**config.mk**
```make
export PLATFORM = ihp-sg13g2
export DESIGN_NAME = dmem_bridge
export DESIGN_NICKNAME = d
export VERILOG_FILES = /design/src/rtl/dmem_bridge.sv
export SDC_FILE = /design/constraint.sdc
export NUM_CORES = 1
export LEC_CHECK = 0
export ABC_AREA = 1
export BUFFER_PORTS_ARGS = -buffer_cell sg13g2_buf_1
export CAP_MARGIN = 20
export CORE_AREA = 24 24 116 209
export CTS_CLUSTER_DIAMETER = 150
export DETAILED_ROUTE_END_ITERATION = 10
export DIE_AREA = 0 0 140 233
export GPL_TIMING_DRIVEN = 0
export PLACE_DENSITY = 0.85
export SLEW_MARGIN = 15
export SYNTH_ARGS = -nofsm -noshare
export SYNTH_HDL_FRONTEND = slang
export SYNTH_SLANG_ARGS = --single-unit
```
**constraint.sdc**
```tcl
create_clock -name clk_i -period 1.4 [get_ports clk_i]
set_input_delay 0.28 -clock clk_i [delete_from_list [all_inputs] [get_ports clk_i]]
set_output_delay 0.28 -clock clk_i [all_outputs]
set_load 0.01 [all_outputs]
```
**src/rtl/dmem_bridge.sv**
```systemverilog
// dmem_bridge: connects the single-cycle datapath's load/store port to a
// variable-latency data-memory bus.
//
// An aligned access is launched on the bus from IDLE. The bridge then waits in
// BUSY for bus_ack_i, or until TIMEOUT cycles have passed. It finishes with one
// DONE cycle in which the core commits the instruction. A misaligned access
// skips the bus and goes straight to DONE.
//
// Ports:
//   clk_i          clock, rising edge
//   reset_i        asynchronous active-low reset
//   mem_read_i     load strobe from controller
//   mem_write_i    store strobe from controller (wins when both are high)
//   addr_i32       byte address from the ALU
//   wdata_i32      store data from the register file
//   rdata_o32      registered load data to the datapath
//   stall_o        hold PC and suppress register write while high
//   bus_req_o      bus request, high only in BUSY
//   bus_we_o       bus write enable (registered, held outside BUSY)
//   bus_addr_o32   word-aligned bus address (registered)
//   bus_wdata_o32  bus write data (registered)
//   bus_ack_i      bus completion
//   bus_rdata_i32  bus read data, valid with bus_ack_i
//   err_o          sticky error flag
//   err_code_o2    sticky first error: 00 none, 01 misaligned, 10 timeout

module dmem_bridge #(
    parameter int unsigned TIMEOUT = 255
) (
    input  logic        clk_i,
    input  logic        reset_i,
    input  logic        mem_read_i,
    input  logic        mem_write_i,
    input  logic [31:0] addr_i32,
    input  logic [31:0] wdata_i32,
    output logic [31:0] rdata_o32,
    output logic        stall_o,
    output logic        bus_req_o,
    output logic        bus_we_o,
    output logic [31:0] bus_addr_o32,
    output logic [31:0] bus_wdata_o32,
    input  logic        bus_ack_i,
    input  logic [31:0] bus_rdata_i32,
    output logic        err_o,
    output logic [1:0]  err_code_o2
);

    localparam int unsigned CntW = $clog2(TIMEOUT + 1);
    // Last counter value before the timeout fires; the counter never goes past it.
    localparam logic [CntW-1:0] CntLast = CntW'(TIMEOUT - 1);

    localparam logic [1:0] ErrNone     = 2'b00;
    localparam logic [1:0] ErrMisalign = 2'b01;
    localparam logic [1:0] ErrTimeout  = 2'b10;

    typedef enum logic [1:0] {
        StIdle,
        StBusy,
        StDone
    } state_e;

    state_e            state_q;
    logic [CntW-1:0]   cnt_q;
    logic [31:0]       rdata_q;
    logic [31:0]       bus_addr_q;
    logic [31:0]       bus_wdata_q;
    logic              bus_we_q;
    logic [1:0]        err_code_q;

    logic access;
    logic aligned;

    assign access  = mem_read_i | mem_write_i;
    assign aligned = (addr_i32[1:0] == 2'b00);

    always_ff @(posedge clk_i or negedge reset_i) begin
        if (!reset_i) begin
            state_q     <= StIdle;
            cnt_q       <= '0;
            rdata_q     <= '0;
            bus_addr_q  <= '0;
            bus_wdata_q <= '0;
            bus_we_q    <= 1'b0;
            err_code_q  <= ErrNone;
        end else begin
            unique case (state_q)
                StIdle: begin
                    if (access) begin
                        if (aligned) begin
                            bus_addr_q  <= addr_i32;
                            bus_wdata_q <= wdata_i32;
                            // A store wins when both strobes are set.
                            bus_we_q    <= mem_write_i;
                            cnt_q       <= '0;
                            state_q     <= StBusy;
                        end else begin
                            rdata_q <= '0;
                            if (err_code_q == ErrNone) begin
                                err_code_q <= ErrMisalign;
                            end
                            state_q <= StDone;
                        end
                    end
                end
                StBusy: begin
                    // The ack is checked first, so it beats a timeout on the same edge.
                    if (bus_ack_i) begin
                        if (!bus_we_q) begin
                            rdata_q <= bus_rdata_i32;
                        end
                        state_q <= StDone;
                    end else if (cnt_q == CntLast) begin
                        rdata_q <= '0;
                        if (err_code_q == ErrNone) begin
                            err_code_q <= ErrTimeout;
                        end
                        state_q <= StDone;
                    end else begin
                        cnt_q <= cnt_q + CntW'(1);
                    end
                end
                StDone: begin
                    state_q <= StIdle;
                end
                default: begin
                    state_q <= StIdle;
                end
            endcase
        end
    end

    // Stall in IDLE follows the strobes directly so the PC is held on the launch cycle.
    always_comb begin
        stall_o = 1'b0;
        unique case (state_q)
            StIdle:  stall_o = access;
            StBusy:  stall_o = 1'b1;
            StDone:  stall_o = 1'b0;
            default: stall_o = 1'b0;
        endcase
    end

    assign bus_req_o     = (state_q == StBusy);
    assign bus_we_o      = bus_we_q;
    assign bus_addr_o32  = bus_addr_q;
    assign bus_wdata_o32 = bus_wdata_q;
    assign rdata_o32     = rdata_q;
    assign err_code_o2   = err_code_q;
    assign err_o         = (err_code_q != ErrNone);

endmodule

```
==> flow_summary.ini, run 1 <==
[sta]
drv_slew = 0
setup_viol = 0
max_freq_mhz = 759.7
tightest_slew_ns = 0.2340
min_period_ns = 1.316
fin_skew_ns = 0.007054
slew-limit-headroom_pct = 90.67
drv_fanout = 1
hold_viol = 0
fin_crit_sh_pct = 94.02

[worst_setup_path]
cp_slowest_cell = dfrbpq_1
critPathRequiredTime_ns = 1.57
critPathMaxFanout = 8
max_stage_delay_ns = 0.20
cp_data_arrival_time_ns = 1.49
rrSetupSlack_ns = 0.08
crit_chain = inv_2, nor2_2, buf_2, nand2_2, nor2b_2, nor2_2, nand2_2, buf_8, buf_2, nand2_2, nand2_1
cpMostUsedCell = nand2_2
start_kind = flip-flop
worstSetupEndpointType = flip-flop
crit_type = flip-flop to flip-flop

[synth]
ys_ff_latch = 109
synth_top_cell_by_area = dfrbpq_1
synth.avg_cell_area_um2 = 20.78
synth_comb_area_leader = simple AND/OR/NAND/NOR gates
yosys_warnings = 1
synth_top_area_share_pct = 62.08
synth-compound-area-share_pct = 0.2109
ys_types = 22
synth_nets = 515
seq_area_frac_synth_pct = 62.08
yosys.area_share.simple_pct = 20.63
synth_area_um2 = 8602
synth_area_leaders = dfrbpq_1 62%, mux2_1 13%, nand2_1 5.5%
ys.flop_type = dfrbpq_1
synth_xor_area_share_pct = 0.1687
synth.most_common_cell = dfrbpq_1
synthCells = 414
synth.area.mux_share_pct = 13.29
netlist_top_cells_count = 109 x dfrbpq_1, 65 x nand2_1, 63 x mux2_1

[placed_design]
gp_congestion = 0.5823
dpl.cell_count = 658
hpwl_um = 18020
io_buffers = 202

[routing]
drc = 0
finalWirelength_um = 21270
initialDrtViolationCount = 167
viasPerCell = 5.621
wire_per_inst_um = 31.15
ant_nets = 0
first_pass_iters = 4
via_count = 3839

[finish]
fill_cells = 763
diodes = 0
drive_gt1_share_pct = 12.01
area_delta_synth_final_pct = 30.20
nets = 783
fin_cells = 683

[grt]
grt_max_degree = 17
grt_pass1_vias = 4025
antenna_found_initial = 0
globalRouteTotalUtil_pct = 9.012
grt-ovfl-total = 0
grt_pass1_wl_um = 31490

[pwr]
p_leak_uw = 0.4184
p_total_uw = 10700
power-per-cell-area_nw_per_um2 = 955.4
peakVddDrop_mv = 7.698

[clock_network]
clock_sinks = 109
root_buffer = buf_8
numCtsBuffers = 17
h-tree-depth = 4
holdBufCountCts = 0
clock_latency_ns = 0.30
clkTransAtPathRegs_ns = 0.03
clock_path_buffers = 2
cts_tree = built

[hold_path]
holdCritPathClass = input pin to flip-flop

[die]
pin_count = 203
die_width_um = 140
well_tap_count = 0
core-area_um2 = 16630
rows = 48
initial_core_util_pct = 51.71
die_area_um2 = 32620
die_h_um = 233

[outcome]
status = finished, violations left
violations = max-fanout violations

[job]
drv_cap = 0
[worst max-delay path: cells and delay by family, from the launching register on]
| kind | cells | cell delay [ns] |
|---|---|---|
| and+or+nand+nor | 7 | 0.56 |
| buffers and inverters | 4 | 0.42 |
| DFF | 1 | 0.20 |
[flip-flops by register name, summed over array words and instances, names as in the netlist]
| signal | count |
|---|---|
| rdata_o32 | 32 |
| bus_addr_o32 | 32 |
| bus_we_o | 1 |
| state_q | 2 |
| bus_wdata_o32 | 32 |
| err_code_o2 | 2 |
| cnt_q | 8 |
[layer usage]
layer / routed length, um / up-vias / track usage (%)
Metal1: - / 1979 / -
Metal2: 11270 / 1767 / 23.42
Metal3: 9236 / 93 / 13.50
Metal4: 770 / 0 / 0.2535
Metal5: 0 / - / 0
[power breakdown]
| part | internal, uW | switching [uW] | total, uW |
|---|---|---|---|
| clock network | 1720 | 844 | 2560 |
| logic | 1060 | 1140 | 2200 |
| registers | 5590 | 358 | 5950 |
[what timing repair did]
item | 4_1_cts | 5_1_grt
resized for setup | 7 | 5
endpoints found under the setup margin | 34 | 61
pin swaps | 2 | 2
setup buffers | 1 | 4
endpoints found under the hold margin | 0 | 0
[metrics by stage]
step | setup slack, ns | instance area, um2 | util (%) | hold WS, ns | TNS (ns)
3_3_place_gp | -1.537 | 10070 | 60.53 | 0.2641 | -164.22
6_report | 0.08365 | 11200 | 67.33 | 0.1702 | 0
3_5_place_dp | -0.1761 | 10370 | 62.36 | 0.2657 | -9.763
5_1_grt | -0.01640 | 11200 | 67.33 | 0.1418 | -0.01640
4_1_cts | 0.0009174 | 11160 | 67.08 | 0.1462 | 0
2_1_floorplan | 0.3715 | 8602 | - | 0.2824 | 0
[layout make-up]
cell class | instances | area (um2) | area share (%)
flip-flops and latches | 109 | 5340 | 47.68
repair buffers | 249 | 1833 | 16.36
plain buffers | 22 | 239.5 | 2.138
clock buffers | 17 | 749.3 | 6.690
multi-input cells | 270 | 2950 | 26.34
inverters | 13 | 72.58 | 0.6480
clock inverters | 3 | 16.33 | 0.1458
[cell usage in the layout, fill, tap and decap left out, types with 2 or more instances in the layout]
cell type  instances
buf_1            243
nor2_2             2
mux2_1            63
buf_4              2
inv_1             15
nand3_1           42
buf_2             23
dfrbpq_1         109
nor2_1            16
nand2_1           65
buf_8              4
nor2b_1           37
buf_16            16
nand4_1            2
nor3_1             4
nand2_2           33
[cell families after synthesis]
kind of cell	Yosys count
flops	109
mux	63
xor+xnor	1
compound gates	2
buf+inv	35
simple gates	204
[worst paths after layout]
check / startpoint / endpoint / depth (start not counted)
max: state_q[0]$_DFFE_PN0P_ / rdata_o32[1]$_DFFE_PN0P_ / 11
min: addr_i32[13] / bus_addr_o32[13]$_DFFE_PN0P_ / 2
max reg2reg: state_q[0]$_DFFE_PN0P_ / rdata_o32[1]$_DFFE_PN0P_ / 11
min reg2reg: bus_addr_o32[1]$_DFFE_PN0P_ / bus_addr_o32[1]$_DFFE_PN0P_ / 1
max in group asynchronous: reset_i / bus_addr_o32[15]$_DFFE_PN0P_ / 4
min in group asynchronous: reset_i / bus_wdata_o32[23]$_DFFE_PN0P_ / 3
Power figures use the tool's default switching activity.
==> inputs of run 2 (changes only) <==
- SETUP_SLACK_MARGIN: not set -> 0.5
==> flow_summary.ini, run 2 (synthesized netlist as in run 1, its figures left out) <==
[clock_network]
holdBufCountCts = 0
root_buffer = buf_8
numCtsBuffers = 17
h-tree-depth = 4
clock_latency_ns = 0.30
clock_path_buffers = 2
cts_tree = built
clock_sinks = 109
clkTransAtPathRegs_ns = 0.03

[worst_setup_path]
critPathRequiredTime_ns = 1.58
crit_type = flip-flop to flip-flop
r2r_cells = 10
rr_startpoint = state_q[0]$_DFFE_PN0P_
cp_data_arrival_time_ns = 1.34
start_kind = flip-flop
critPathMaxFanout = 8
rrSetupSlack_ns = 0.24
worstSetupEndpointType = flip-flop
r2r_end = rdata_o32[4]$_DFFE_PN0P_

[finish]
final_common_cell = buf_1
diodes = 0
layout_common_cells = 162 x buf_1, 83 x buf_2, 76 x dfrbpq_2
drive_gt1_share_pct = 47.69
nets = 836
area_delta_synth_final_pct = 58.40
fin_cells = 736
fill_cells = 573

[routing]
first_pass_iters = 5
via_count = 4347
viasPerCell = 5.906
drc = 0
wire_per_inst_um = 35.55
initialDrtViolationCount = 332
ant_nets = 0
finalWirelength_um = 26160

[sta]
setup_viol = 0
rsz0062_at_grt = true
fin_skew_ns = 0.006241
hold_viol = 0
fin_crit_sh_pct = 83.03
slew-limit-headroom_pct = 90.72
tightest_slew_ns = 0.2326
drv_fanout = 1
timing.hold.ws_ns = 0.1696
drv_slew = 0
min_period_ns = 1.162
max_freq_mhz = 860.3
fin_setup_tns_ns = 0

[grt]
grt_max_degree = 17
grt_pass1_wl_um = 34290
grt-ovfl-total = 0
globalRouteTotalUtil_pct = 9.870
antenna_found_initial = 0
grt_pass1_vias = 4283

[die]
pin_count = 203
rows = 48
die_width_um = 140
core-area_um2 = 16630
initial_core_util_pct = 51.71
die_h_um = 233
well_tap_count = 0
die_area_um2 = 32620

[hold_path]
hold-path-cell-count = 2
hold_start = wdata_i32[21]
whs_endpoint = bus_wdata_o32[21]$_DFFE_PN0P_
holdCritPathClass = input pin to flip-flop

[job]
drv_cap = 0

[placed_design]
io_buffers = 202
dpl.cell_count = 657
gp_congestion = 0.5869
hpwl_um = 18270

[pwr]
switchingPower_uw = 2734
power.internal_uw = 9655
p_leak_uw = 0.3434
power-per-cell-area_nw_per_um2 = 909.2
peakVddDrop_mv = 9.111
sequentialPowerShare_pct = 49.7
switching_share_pct = 22.07
power_frac_clock_pct = 20.9
p_total_uw = 12390
p_comb_share_pct = 29.3

[outcome]
status = finished, violations left
violations = max-fanout violations
[run 2: changes by cell type in the layout (fill, tap and decap cells not counted), moves of 17 or more]
cell / delta
nand2_2: +37
dfrbpq_1: -76
nand2_1: -37
dfrbpq_2: +76
buf_16: +17
buf_2: +60
buf_8: +57
buf_1: -81
[run 2: critical path, stage by stage, from the launching register on]
cell and delay (ns):
dfrbpq_2 0.20, inv_4 0.03, nor2_2 0.04, buf_8 0.08, nand2_2 0.06, nor2b_2 0.04, nor2_2 0.12, buf_2 0.12
buf_2 0.13, nand3_1 0.16, nand2_2 0.07
[run 2: metrics by stage]
step           worst slack, ns  util (%)  area [um2]
5_1_grt                 0.2109     81.92       13630
3_5_place_dp           -0.3931     63.49       10560
3_3_place_gp            -1.543     61.70       10260
2_1_floorplan           0.4272         -        8798
6_report                0.2376     81.92       13630
4_1_cts                 0.2947     73.65       12250
[run 2: what timing repair did]
item                       in CTS  in global routing
setup buffers                  24                 35
resized for setup             142                223
pin swaps                      13                 18
setup endpoints to repair     171                219
hold endpoints to repair        0                  0
[run 2: power groups by stage]
| stage | combinational, uW | sequential (uW) | clock (uW) |
|---|---|---|---|
| after floorplan | 1030 | 6110 | 0 |
| after global placement | 2140 | 5950 | 0 |
| after detailed placement | 2290 | 5980 | 0 |
| after CTS | 2840 | 5970 | 2600 |
| after global routing | 3860 | 6240 | 2720 |
| final | 3630 | 6160 | 2590 |
[run 2: area by class of cell]
type,count,area (um2),share of cell area (%)
flip-flops and latches,109,5478,40.20
repair buffers,302,3547,26.03
multi-input cells,270,3155,23.16
clock buffers,17,749.3,5.499
plain buffers,22,596.9,4.381
inverters,13,83.46,0.6125
clock inverters,3,16.33,0.1198
[run 2: metal layers]
metal   global-route usage (%)  routed length [um]
Metal2                   27.11               15220
Metal3                   13.48                9716
Metal4                  0.4930                1224
Metal5                       0                   0
[run 2: worst max path at each step]
stage	startpoint	end	slack [ns]	depth (start not counted)
after floorplan	mem_read_i	rdata_o32[10]$_DFFE_PN0P_	0.43	8
final	state_q[0]$_DFFE_PN0P_	rdata_o32[4]$_DFFE_PN0P_	0.24	10
after global routing	state_q[0]$_DFFE_PN0P_	rdata_o32[4]$_DFFE_PN0P_	0.21	10
after global placement	reset_i	rdata_o32[20]$_DFFE_PN0P_	-1.54	1
after CTS	state_q[0]$_DFFE_PN0P_	rdata_o32[21]$_DFFE_PN0P_	0.29	12
after detailed placement	mem_write_i	bus_addr_o32[28]$_DFFE_PN0P_	-0.39	8
==> inputs of run 3 (changes only) <==
- CORE_AREA: 24 24 116 209 -> 24 24 118 214
- DIE_AREA: 0 0 140 233 -> 0 0 142 238
- PLACE_DENSITY: 0.85 -> 0.81
- clock period: 1.4 -> 1.21 ns (I/O delays scaled with it)
==> flow_summary.ini, run 3 (synthesized netlist as in run 1, its figures left out) <==
[outcome]
violations = max-fanout violations, negative setup slack
status = finished, violations left

[pwr]
switchingPower_uw = 3715
p_total_uw = 15490
switching_share_pct = 23.99
power.internal_uw = 11770
power_frac_clock_pct = 19.9
p_leak_uw = 0.3578
sequentialPowerShare_pct = 46.5
power-per-cell-area_nw_per_um2 = 1054
peakVddDrop_mv = 17.11
p_comb_share_pct = 33.6

[grt]
grt_max_degree = 17
globalRouteTotalUtil_pct = 11.30
grt_pass1_wl_um = 40510
grt-ovfl-total = 0
grt_pass1_vias = 4877
antenna_found_initial = 0

[die]
initial_core_util_pct = 49.62
core-area_um2 = 17340
die_width_um = 142
pin_count = 203
rows = 49
die_area_um2 = 33800
die_h_um = 238
well_tap_count = 0

[routing]
first_pass_iters = 4
drc = 0
wire_per_inst_um = 40.09
viasPerCell = 6.323
ant_nets = 0
finalWirelength_um = 33950
initialDrtViolationCount = 556
via_count = 5356

[sta]
tightest_slew_ns = 0.2203
fin_setup_tns_ns = -4.892
slew-limit-headroom_pct = 91.21
setup_viol = 91
rsz0062_at_grt = true
drv_slew = 0
fin_crit_sh_pct = 110.0
layout_setup_ws_ns = -0.1215
max_freq_mhz = 751.0
fin_skew_ns = 0.006600
hold_viol = 0
min_period_ns = 1.331
drv_fanout = 1

[worst_setup_path]
start_kind = flip-flop
r2r_cells = 9
critPathMaxFanout = 8
cp_data_arrival_time_ns = 1.50
rr_startpoint = cnt_q[4]$_DFFE_PN0P_
worstSetupEndpointType = flip-flop
rrSetupSlack_ns = -0.12
r2r_end = rdata_o32[3]$_DFFE_PN0P_
critPathRequiredTime_ns = 1.38
crit_type = flip-flop to flip-flop

[clock_network]
clock_latency_ns = 0.30
root_buffer = buf_8
numCtsBuffers = 17
clock_path_buffers = 2
holdBufCountCts = 0
h-tree-depth = 4
cts_tree = built
clock_sinks = 109
clkTransAtPathRegs_ns = 0.03

[finish]
layout_common_cells = 257 x buf_1, 102 x buf_8, 76 x nand2_2
nets = 947
final_common_cell = buf_1
area_delta_synth_final_pct = 70.79
diodes = 0
fill_cells = 482
drive_gt1_share_pct = 42.38
fin_cells = 847

[hold_path]
hold-path-cell-count = 2
whs_endpoint = bus_addr_o32[31]$_DFFE_PN0P_
holdCritPathClass = input pin to flip-flop
hold_start = addr_i32[31]

[placed_design]
gp_congestion = 0.6029
io_buffers = 202
hpwl_um = 17830
dpl.cell_count = 657

[job]
drv_cap = 0
==> run 3: cell count changes in the layout (fill, tap and decap cells not counted), sizes merged <==
cell	delta
buf	+111
==> run 3: layer usage <==
layer | GRT usage [%] | vias up | share of wire [%] | routed length [um]
Metal1 | - | 2312 | - | -
Metal2 | 29.24 | 2620 | 48 | 16330
Metal3 | 15.99 | 414 | 41 | 13970
Metal4 | 1.351 | 10 | 11 | 3624
Metal5 | 0 | - | 0.077 | 26
==> run 3: power by group through the flow <==
stage | logic (uW) | clock network (uW) | registers [uW]
after floorplan | 1160 | 0 | 7070
after global placement | 2420 | 0 | 6890
after detailed placement | 2600 | 0 | 6900
after CTS | 3920 | 3030 | 6860
after global routing | 5500 | 3210 | 7280
final | 5200 | 3080 | 7200
==> run 3: cell type report <==
| type | count | area, um2 | area share [%] |
|---|---|---|---|
| flip-flops and latches | 109 | 5463 | 37.19 |
| repair buffers | 413 | 4835 | 32.91 |
| multi-input cells | 270 | 3144 | 21.40 |
| clock buffers | 17 | 749.3 | 5.101 |
| plain buffers | 22 | 388.3 | 2.643 |
| inverters | 13 | 94.35 | 0.6422 |
| clock inverters | 3 | 16.33 | 0.1112 |
==> run 3: what timing repair did <==
action,in CTS,in global routing
setup buffers,119,51
setup endpoints to repair,291,252
pin swaps,13,16
gates resized for setup,268,143
gates cloned,0,0
==> run 3: how the worst max path moves through the flow <==
stage / start / cells after the start / endpoint
finish: cnt_q[4]$_DFFE_PN0P_ / 9 / rdata_o32[3]$_DFFE_PN0P_
global route: state_q[1]$_DFFE_PN0P_ / 10 / rdata_o32[8]$_DFFE_PN0P_
CTS: state_q[0]$_DFFE_PN0P_ / 11 / rdata_o32[22]$_DFFE_PN0P_
detailed placement: addr_i32[0] / 10 / bus_wdata_o32[27]$_DFFE_PN0P_
global placement: reset_i / 1 / bus_wdata_o32[20]$_DFFE_PN0P_
floorplan: state_q[0]$_DFFE_PN0P_ / 9 / rdata_o32[10]$_DFFE_PN0P_
==> run 3: stage by stage <==
| stage | setup slack (ns) | instance area, um2 | hold slack (ns) | utilization (%) |
|---|---|---|---|---|
| floorplan | 0.2430 | 8722 | 0.2821 | - |
| global placement | -1.706 | 10190 | 0.2636 | 58.77 |
| detailed placement | -0.5013 | 10490 | 0.2670 | 60.48 |
| CTS | 0.07553 | 13350 | 0.1125 | 77.03 |
| global route | -0.1735 | 14690 | 0.1079 | 84.74 |
| finish | -0.1215 | 14690 | 0.1311 | 84.74 |
==> run 3: critical path, stage by stage, from the launching register on <==
cell      delay (ns)
dfrbpq_1        0.23
nand2_2         0.11
nor2_2          0.09
nand2_2         0.09
nand3_1         0.07
buf_2           0.13
buf_2           0.12
buf_4           0.13
nand3_1         0.15
nand2_2         0.08
